### src/rtl/seq_detector_param.sv
// Serial pattern detector with a runtime-loadable pattern, overlapping or
// non-overlapping detection, prefix-progress readout and a saturating match counter.
module seq_detector_param #(
  parameter int                PAT_W   = 4,
  parameter int                CNT_W   = 8,
  parameter logic [PAT_W-1:0]  PAT_RST = PAT_W'(4'b1011)
) (
  input  logic                       clk,
  input  logic                       rst_n,
  input  logic                       data,
  input  logic                       valid,
  input  logic                       overlap,
  input  logic                       cfg_load,
  input  logic [PAT_W-1:0]           cfg_pattern,
  input  logic                       cnt_clr,
  output logic [$clog2(PAT_W)-1:0]   state_out,
  output logic                       out,
  output logic [CNT_W-1:0]           match_cnt
);

  localparam int FILL_W = $clog2(PAT_W + 1);
  localparam int SO_W   = $clog2(PAT_W);
  localparam logic [FILL_W-1:0] FILL_FULL = FILL_W'(PAT_W);

  logic [PAT_W-1:0]  hist_q, hist_d, hist_shift;
  logic [FILL_W-1:0] fill_q, fill_d, fill_inc;
  logic [PAT_W-1:0]  pat_q, pat_d;
  logic              out_q, out_d;
  logic [CNT_W-1:0]  cnt_q, cnt_d;
  logic              match_now;
  logic [SO_W-1:0]   state_d;
  logic [PAT_W-1:0]  diff;

  always_ff @(posedge clk or negedge rst_n) begin
    if (!rst_n) begin
      hist_q <= '0;
      fill_q <= '0;
      pat_q  <= PAT_RST;
      out_q  <= 1'b0;
      cnt_q  <= '0;
    end else begin
      hist_q <= hist_d;
      fill_q <= fill_d;
      pat_q  <= pat_d;
      out_q  <= out_d;
      cnt_q  <= cnt_d;
    end
  end

  always_comb begin
    hist_shift = {hist_q[PAT_W-2:0], data};
    fill_inc   = (fill_q == FILL_FULL) ? FILL_FULL : fill_q + 1'b1;
    match_now  = valid & ~cfg_load & (fill_inc == FILL_FULL) & (hist_shift == pat_q);

    hist_d = hist_q;
    fill_d = fill_q;
    pat_d  = pat_q;
    out_d  = match_now;
    cnt_d  = cnt_q;

    // cfg_load wins over valid: the data bit on a load edge is dropped.
    if (cfg_load) begin
      pat_d  = cfg_pattern;
      fill_d = '0;
    end else if (valid) begin
      hist_d = hist_shift;
      fill_d = (match_now && !overlap) ? '0 : fill_inc;
    end

    if (cnt_clr) begin
      cnt_d = {{(CNT_W-1){1'b0}}, match_now};
    end else if (match_now && (cnt_q != {CNT_W{1'b1}})) begin
      cnt_d = cnt_q + 1'b1;
    end
  end

  // Longest pattern prefix that ends the accepted history; ascending scan keeps the largest.
  always_comb begin
    state_d = '0;
    diff    = '0;
    for (int k = 1; k < PAT_W; k++) begin
      diff = (hist_q ^ (pat_q >> (PAT_W - k))) & ({PAT_W{1'b1}} >> (PAT_W - k));
      if ((k <= int'(fill_q)) && (diff == '0)) begin
        state_d = SO_W'(k);
      end
    end
  end

  assign state_out = state_d;
  assign out       = out_q;
  assign match_cnt = cnt_q;

endmodule

### config.mk
export PLATFORM = asap7
export DESIGN_NAME = seq_detector_param
export DESIGN_NICKNAME = d
export VERILOG_FILES = /design/src/rtl/seq_detector_param.sv
export SDC_FILE = /design/constraint.sdc
export NUM_CORES = 1
export LEC_CHECK = 0
export ABC_CLOCK_PERIOD_IN_PS = 230
export BUFFER_PORTS_ARGS = -buffer_cell BUFx2_ASAP7_75t_R
export CAP_MARGIN = 20
export CORE_MARGIN = 1
export CORE_UTILIZATION = 50
export CORNER = BC
export CTS_BUF_LIST = BUFx4_ASAP7_75t_R
export DETAILED_ROUTE_END_ITERATION = 10
export PLACE_DENSITY = 0.73
export SYNTH_ARGS = -nofsm -noshare
export SYNTH_HDL_FRONTEND = slang
export SYNTH_SLANG_ARGS = --single-unit
### constraint.sdc
# times in ps, capacitances in fF
create_clock -name clk -period 230 [get_ports clk]
set_input_delay 34.5 -clock clk [delete_from_list [all_inputs] [get_ports clk]]
set_output_delay 34.5 -clock clk [all_outputs]
set_load 1 [all_outputs]
==> results.toml, run 1 <==
[run_status]
status = "complete, no violations"

[sta]
maxSlewViolCount = 0
fin_ws_ps = 5.971
rsz0062_at_grt = "false"
fin_crit_sh_pct = 97.40
slew_headroom_pct = 79.56
hold_viol_final = 0
min_period_ps = 224.0
finalSetupTns_ps = 0
hold_ws_ps = 2.021
tightest_slew_ps = 65.41
fmax_mhz = 4464
skew_ps = 2.282
setup_viol = 0

[critical_path]
rr_worst_depth = 6
critPathMaxFanout = 6
crit_buf_inv = 2
cpLargestDelayFamily = "compound AO/OA/AOI/OAI gates"
path_class = "reg -> out"
crit_path_start_kind = "register"
end_kind = "output port"
worstPathRequired_ps = 196
crit_path_top_delay_cell = "DFFASRHQNx1"
arrival_ps = 190
crit_path_max_incr_delay_ps = 45
cp.depth = 6
critical_path.cell_chain = "BUFx3, AND3x1, OAI21x1, OA211x2, AO21x1, BUFx2"

[clock_network]
clock-sinks = 19
cts_resized = 0
cts_tree = "done"
cts.htree.levels = 1
postCtsHoldBufs = 0
ctsLongestPathBuffers = 2
clock-root-buffer = "BUFx4"
cts_setup_buffers = 0
clk_pin_slew_worst_paths_ps = 17
numCtsBuffers = 3
clock_latency_ps = 39

[routing]
routed_wl_um = 322
num_vias = 1299
vias_per_cell = 6.070
drcViolationCount = 0
dr.pass1.iters = 2
first_iter_violations = 10
ant_nets = 0
wire_per_inst_um = 1.505

[final_layout]
area.sequential_um2 = 7.203
layout_commonest_cell = "BUFx2"
fin_util_pct = 65.02
multi_input_area_um2 = 9.142
antenna_cells = 0
synthToLayoutAreaGrowth_pct = 20.94
drive_above_1_share_pct = 35.47
layout_common_cells = "BUFx2 (21), DFFASRHQNx1 (19), TIEHIx1 (19), INVx1 (18), AO21x1 (11)"
layout.nets = 184
finalInstanceArea_um2 = 21.90
n_fill_cell = 188

[floorplan]
start_util_pct = 53.76
die-area_um2 = 64.29
die_width_um = 8.018
rows = 21
dieHeight_um = 8.018
core_um2 = 33.68
io_pins = 22

[logic_synthesis]
yosysWarnings = 1
ys_ff_latch = 19
ys_seq_area_share_pct = 39.77
syn-instance-count = 129
avgSynthCellArea_um2 = 0.1404
ys.flop_type = "DFFASRHQNx1"
synth_cell_types = 31
netlist_area_um2 = 18.11
async_reset_ff_share_pct = 100.0

[global_routing]
grt_pass1_wl_um = 539
grt_max_degree = 20
grt-ovfl-total = 0
grt_pass1_vias = 1229
grt_usage_pct = 6.353

[power_and_ir_drop]
vdd_ir_drop_max_mv = 3.739
internal-power_uw = 161.4
power.switching_uw = 82.29
power.leakage_nw = 10.89
swShare_pct = 33.76
power_density_nw_per_um2 = 11130
p_seq_share_pct = 39.3
p_clk_share_pct = 29.9
pwr-share-comb_pct = 30.8

[min_path]
hold_path.class = "in -> async"

[place]
port_buffers = 21
place_area_um2 = 21.36
gp_congestion = 0.4885
dpl_worst_slack_ps = 29.47
hpwl_um = 262.1

[job]
max_cap_viol_count = 0
## Yosys cell counts (all sizes together) (2+ instances only)
library cell | n | area share [%]
OAI21 | 2 | 1.3
XNOR2 | 5 | 4.4
NAND2 | 4 | 1.9
OR4 | 3 | 1.8
BUF | 8 | 4.5
AOI21 | 4 | 2.6
XOR2 | 4 | 3.5
AND3 | 7 | 3.5
AO21 | 11 | 5.3
OA21 | 8 | 4.5
OR5 | 2 | 1.3
NOR3 | 4 | 3.5
OA211 | 5 | 3.2
INV | 19 | 5.0
AND4 | 2 | 1.1
OR3 | 5 | 2.4
NOR2 | 10 | 4.8
DFFASRHQN | 19 | 40
## area by class of cell
type | count | share of cell area (%)
Inverter | 19 | 4.128
Sequential cell | 19 | 32.89
Multi-Input combinational cell | 82 | 41.74
Tie cell | 19 | 3.795
Clock inverter | 1 | 0.2663
Clock buffer | 3 | 1.398
Timing Repair Buffer | 29 | 10.19
Tap cell | 42 | 5.593
## metal layers
layer	GRT usage (%)	routed length (um)	vias to the layer above	share of wire, %
M7	0	0	-	0
M5	2.238	10	0	3.1
M4	1.634	24	14	7.5
M6	0	0	0	0
M1	-	-	504	-
M3	13.65	167	75	52
M2	13.37	119	706	37
## state kept, by name, indices dropped and copies added (netlist names)
signal and flops:
match_cnt 8, pat_q 4, fill_q 3, hist_q 3, out 1
## kinds of logic (layout without fill, tap and decap cells)
family,after synthesis,after routing,synth area share (%)
other,1,19,0.2415
DFF,19,19,39.77
AOI/OAI and AO/OA,34,34,21.01
and+or+nand+nor,39,39,21.50
buffers and inverters,27,52,9.501
xor gates and xnor gates,9,9,7.971
## power groups by stage
| stage | sequential, mW | clock (mW) | combinational, mW |
|---|---|---|---|
| CTS | 0.0961 | 0.0746 | 0.0741 |
| floorplan | 0.0962 | 0 | 0.0647 |
| finish | 0.0958 | 0.0728 | 0.0752 |
| detailed placement | 0.0983 | 0 | 0.0740 |
| global route | 0.0962 | 0.0772 | 0.0779 |
| global placement | 0.0983 | 0 | 0.0731 |
## path summary, 6_finish.rpt
check,startpoint,endpoint,slack (ps)
worst max-delay path,hist_q[0],state_out[0],6
worst min-delay path,rst_n,match_cnt[2],2
worst max register to register,pat_q[0],match_cnt[4],26
worst min register to register,match_cnt[1],match_cnt[1],46
max in group asynchronous,rst_n,pat_q[3],193
min in group clk,cfg_pattern[3],pat_q[3],6
## through the flow
| stage | std cells | total power, mW |
|---|---|---|
| 6_report | 214 | 0.2437 |
| 5_1_grt | 214 | 0.2513 |
| 4_1_cts | 212 | 0.2448 |
| 3_5_place_dp | 208 | 0.1723 |
| 3_3_place_gp | 208 | 0.1714 |
| 2_1_floorplan | 147 | 0.1609 |
(Power assumes the default switching activity.)
==> inputs of run 2 (changes only) <==
Settings changed: BUFFER_PORTS_ARGS -buffer_cell BUFx2_ASAP7_75t_R to -buffer_cell BUFx3_ASAP7_75t_R.
==> run 2 against run 1 <==
Effect of this change:
- sequential share of layout area decreased by 0.62 points
- first-iteration DRC count up 50%
- clock skew fell by 0.11 ps
- utilization rose by 1.3 points
- largest cell class unchanged
- clock power increased by 9.9%
- count of clock-buffer cells in the layout grew 1
- wire length increased by 1.2%
- maximum frequency increased by 0.34%
- register-to-register slack lost 2 ps
- die area unchanged
==> results.toml, run 2 (synthesis gave the netlist of run 1 again) <==
[global_routing]
gr-max-usage-layer = "M3"
grt_pass1_vias = 1274
use_m4_pct = 2.200
m2_usage_pct = 13.09
grt_usage_pct = 6.575
m3_usage_pct = 14.91
grt-ovfl-total = 0
grt_max_degree = 20
grt_pass1_wl_um = 565

[power_and_ir_drop]
power_uw = 253.7
power.leakage_nw = 11.56
vdd_ir_drop_max_mv = 3.544
power_density_nw_per_um2 = 11360

[min_path]
worstHoldPathCells = 2
hold_path.class = "in -> reg"

[floorplan]
start_util_pct = 53.76
die_width_um = 8.018
rows = 21
die-area_um2 = 64.29
dieHeight_um = 8.018
core_um2 = 33.68
io_pins = 22

[critical_path]
rr_worst_depth = 6
critical_path.cell_chain = "BUFx3, AND3x1, OAI21x1, OA211x2, AO21x1, BUFx3"
critPathMaxFanout = 6
crit_path_max_incr_delay_ps = 46
arrival_ps = 189
crit_path_start_kind = "register"
path_class = "reg -> out"
crit_path_frequent_cell = "BUFx3"
crit_path_top_delay_cell = "DFFASRHQNx1"
end_kind = "output port"
worstPathRequired_ps = 196
cpLargestDelayFamily = "compound AO/OA/AOI/OAI gates"
crit_buf_inv = 2
cp.depth = 6

[final_layout]
synthToLayoutAreaGrowth_pct = 23.27
antenna_cells = 0
drive_above_1_share_pct = 35.84
final_cells = 215
layout.nets = 185
layout_common_cells = "BUFx3 (29), DFFASRHQNx1 (19), TIEHIx1 (19), INVx1 (18), AO21x1 (11)"
largest_reg_flops = 8
layout_commonest_cell = "BUFx3"
fin_util_pct = 66.28
n_fill_cell = 172
finalInstanceArea_um2 = 22.32

[sta]
tightest_slew_ps = 49.09
fin_ws_ps = 6.739
skew_ps = 2.168
hold_ws_ps = 4.578
slew_headroom_pct = 84.66
fmax_mhz = 4479
finalSetupTns_ps = 0
rsz0062_at_grt = "false"
maxSlewViolCount = 0
hold_viol_final = 0
setup_viol = 0
fin_crit_sh_pct = 97.07
min_period_ps = 223.3

[clock_network]
cts.htree.levels = 1
clock-sinks = 19
cts_tree = "done"
cts_resized = 0
clock_latency_ps = 39
clock-root-buffer = "BUFx4"
ctsLongestPathBuffers = 2
clk_pin_slew_worst_paths_ps = 17
numCtsBuffers = 3

[place]
dpl_worst_slack_ps = 25.58
numPlacedInstances = 208
port_buffers = 21
gp_congestion = 0.4905
hpwl_um = 264.4
place_area_um2 = 21.67

[routing]
first_iter_violations = 15
num_vias = 1297
dr.pass1.iters = 3
routed_wl_um = 326
wire_per_inst_um = 1.516
ant_nets = 0
vias_per_cell = 6.033
drcViolationCount = 0

[run_status]
status = "complete, no violations"

[job]
max_cap_viol_count = 0
run 2: final timing paths:
kind / startpoint / end / slack, ps
setup / recovery: hist_q[0] / state_out[0] / 7
hold / removal: cnt_clr / match_cnt[3] / 5
setup reg to reg: fill_q[0] / match_cnt[4] / 24
hold reg to reg: match_cnt[1] / match_cnt[1] / 46
max in group asynchronous: rst_n / pat_q[3] / 193
min in group asynchronous: rst_n / match_cnt[2] / 9
run 2: per-layer routing:
metal	wire length [um]	part of all wire, %
M3	174	53
M7	0	0
M2	112	34
M6	0	0
M5	8	2.5
M4	30	9.2
run 2: final cells by class:
cell class | count | area, um^2 | area share (%)
Timing Repair Buffer | 30 | 2.610 | 11.69
Multi-Input combinational cell | 82 | 9.142 | 40.95
Inverter | 19 | 0.9040 | 4.050
Tie cell | 19 | 0.8311 | 3.723
Sequential cell | 19 | 7.203 | 32.27
Tap cell | 42 | 1.225 | 5.487
Clock buffer | 4 | 0.4082 | 1.829
run 2: timing repair:
item | in CTS | in global routing
hold buffers | 1 | 0
setup buffers | 1 | 1
hold endpoints to repair | 14 | 0
gates cloned | 0 | 0
endpoints found under the setup margin | 1 | 1
run 2: worst reg2reg max path: cells and delay by family (launching register included):
| family | cells | stage delay, ps |
|---|---|---|
| buf+inv | 1 | 10 |
| compound gates | 3 | 67 |
| simple gates | 2 | 56 |
| flops | 1 | 62 |
run 2: where the power goes:
part	internal [mW]	total, mW	switching, mW
sequential	0.0898	0.0965	0.00665
combinational	0.0410	0.0772	0.0362
clock	0.0416	0.0800	0.0384
==> inputs of run 3 (changes only) <==
Settings changed: PLACE_DENSITY 0.73 to 0.74.
==> run 3 against run 2 <==
Effect of this change:
- utilization unchanged
- combinational power is essentially flat
- setup slack got worse by 2.2 ps
- global-route usage hardly changed
- maximum frequency down 0.98%
- non-clock buffer count did not move
- critical path type unchanged
==> results.toml, run 3 (synthesis gave the netlist of run 1 again) <==
[place]
port_buffers = 21
hpwl_um = 258.4
gp_congestion = 0.4852

[global_routing]
grt-ovfl-total = 0
grt_pass1_vias = 1318
grt_pass1_wl_um = 560
grt_max_degree = 20
grt_usage_pct = 6.585

[floorplan]
dieHeight_um = 8.018
die_width_um = 8.018
io_pins = 22
start_util_pct = 53.76
die-area_um2 = 64.29
core_um2 = 33.68
rows = 21

[sta]
fin_crit_sh_pct = 98.03
tightest_slew_ps = 51.15
slew_headroom_pct = 84.01
skew_ps = 1.669
rsz0062_at_grt = "false"
min_period_ps = 225.5
fmax_mhz = 4435
hold_viol_final = 0
setup_viol = 0
maxSlewViolCount = 0
finalSetupTns_ps = 0
hold_ws_ps = 4.657

[min_path]
hold_path.class = "in -> reg"

[critical_path]
ff2ff_setup_slack_ps = 22
crit_path_max_incr_delay_ps = 47
rr_worst_depth = 6
r2r_end = "match_cnt[4]"
crit_path_frequent_cell = "BUFx3"
critical_path.cell_chain = "BUFx3, AND3x1, OAI21x1, OA211x2, AO21x1, BUFx3"
reg2reg_from = "fill_q[0]"
startpoint = "hist_q[0]"
worstPathRequired_ps = 196
cp.depth = 6
cpLargestDelayFamily = "compound AO/OA/AOI/OAI gates"
crit_path_top_delay_cell = "DFFASRHQNx1"
endpoint = "state_out[0]"
critPathMaxFanout = 6
path_class = "reg -> out"
end_kind = "output port"
crit_buf_inv = 2
arrival_ps = 191
crit_path_start_kind = "register"

[final_layout]
antenna_cells = 0
layout_commonest_cell = "BUFx3"
drive_above_1_share_pct = 35.84
n_fill_cell = 173
layout_common_cells = "BUFx3 (29), DFFASRHQNx1 (19), TIEHIx1 (19), INVx1 (18), AO21x1 (11)"
largest_reg_flops = 8
synthToLayoutAreaGrowth_pct = 23.27
layout.nets = 185

[routing]
ant_nets = 0
first_iter_violations = 23
routed_wl_um = 322
wire_per_inst_um = 1.498
drcViolationCount = 0
num_vias = 1276
dr.pass1.iters = 3
vias_per_cell = 5.935

[clock_network]
ctsLongestPathBuffers = 2
clock-root-buffer = "BUFx4"
clk_pin_slew_worst_paths_ps = 16
cts.htree.levels = 1
cts_tree = "done"
numCtsBuffers = 3
clock_latency_ps = 38
clock-sinks = 19
cts_resized = 0

[job]
max_cap_viol_count = 0

[power_and_ir_drop]
power_density_nw_per_um2 = 11330
vdd_ir_drop_max_mv = 3.387
power.leakage_nw = 11.56

[run_status]
status = "complete, no violations"
[run 3: worst min-delay path by stage]
stage | cells past startpoint | startpoint | end
final | 2 | cnt_clr | match_cnt[3]
after global routing | 2 | cnt_clr | match_cnt[3]
after CTS | 2 | cnt_clr | match_cnt[3]
after detailed placement | 1 | rst_n | match_cnt[5]
after global placement | 1 | rst_n | match_cnt[5]
after floorplan | 0 | rst_n | pat_q[0]
[run 3: repair_timing]
item                                    CTS  global route
endpoints found under the hold margin    16             0
endpoints found under the setup margin    1             0
setup buffers                             3             0
hold buffers                              1             0
[run 3: power breakdown]
group,internal [mW],switching (mW),leakage (nW),total [mW]
Clock,0.0416,0.0375,0.304,0.0791
Sequential,0.0899,0.00690,2.04,0.0968
Combinational,0.0410,0.0361,9.22,0.0771
Total,0.172,0.0805,11.6,0.253
[run 3: area by class of cell]
type	instances	area (um^2)	area share [%]
tap	42	1.225	5.487
tie	19	0.8311	3.723
timing repair buffer	30	2.610	11.69
sequential	19	7.203	32.27
multi-input combinational	82	9.142	40.95
clock buffer	4	0.4082	1.829
inverter	19	0.9040	4.050
[run 3: metrics by stage]
step	cells	utilization (%)	power (mW)	area, um^2	setup slack [ps]
final	215	66.28	0.2530	22.32	4.524
after global routing	215	66.28	0.2612	22.32	0.2187
after CTS	215	66.28	0.2546	22.32	4.181
after detailed placement	207	64.07	0.1740	21.58	18.58
after global placement	207	64.07	0.1729	21.58	21.86
after floorplan	147	-	0.1609	18.90	35.52
[run 3: routing by layer]
| metal | vias to the layer above | track usage, % | wire length [um] |
|---|---|---|---|
| M6 | 0 | 0 | 0 |
| M4 | 14 | 1.508 | 25 |
| M5 | 0 | 2.567 | 13 |
| M7 | - | 0 | 0 |
| M3 | 85 | 14.72 | 173 |
| M2 | 671 | 13.13 | 109 |
| M1 | 506 | - | - |
[run 3: worst reg2reg max path: cells and delay by family (launching register included)]
kind                   cells  stage delay (ps)
AND/OR/NAND/NOR            2               56
flip-flops                 1               61
AO/OA/AOI/OAI              3               69
buffers and inverters      1                9
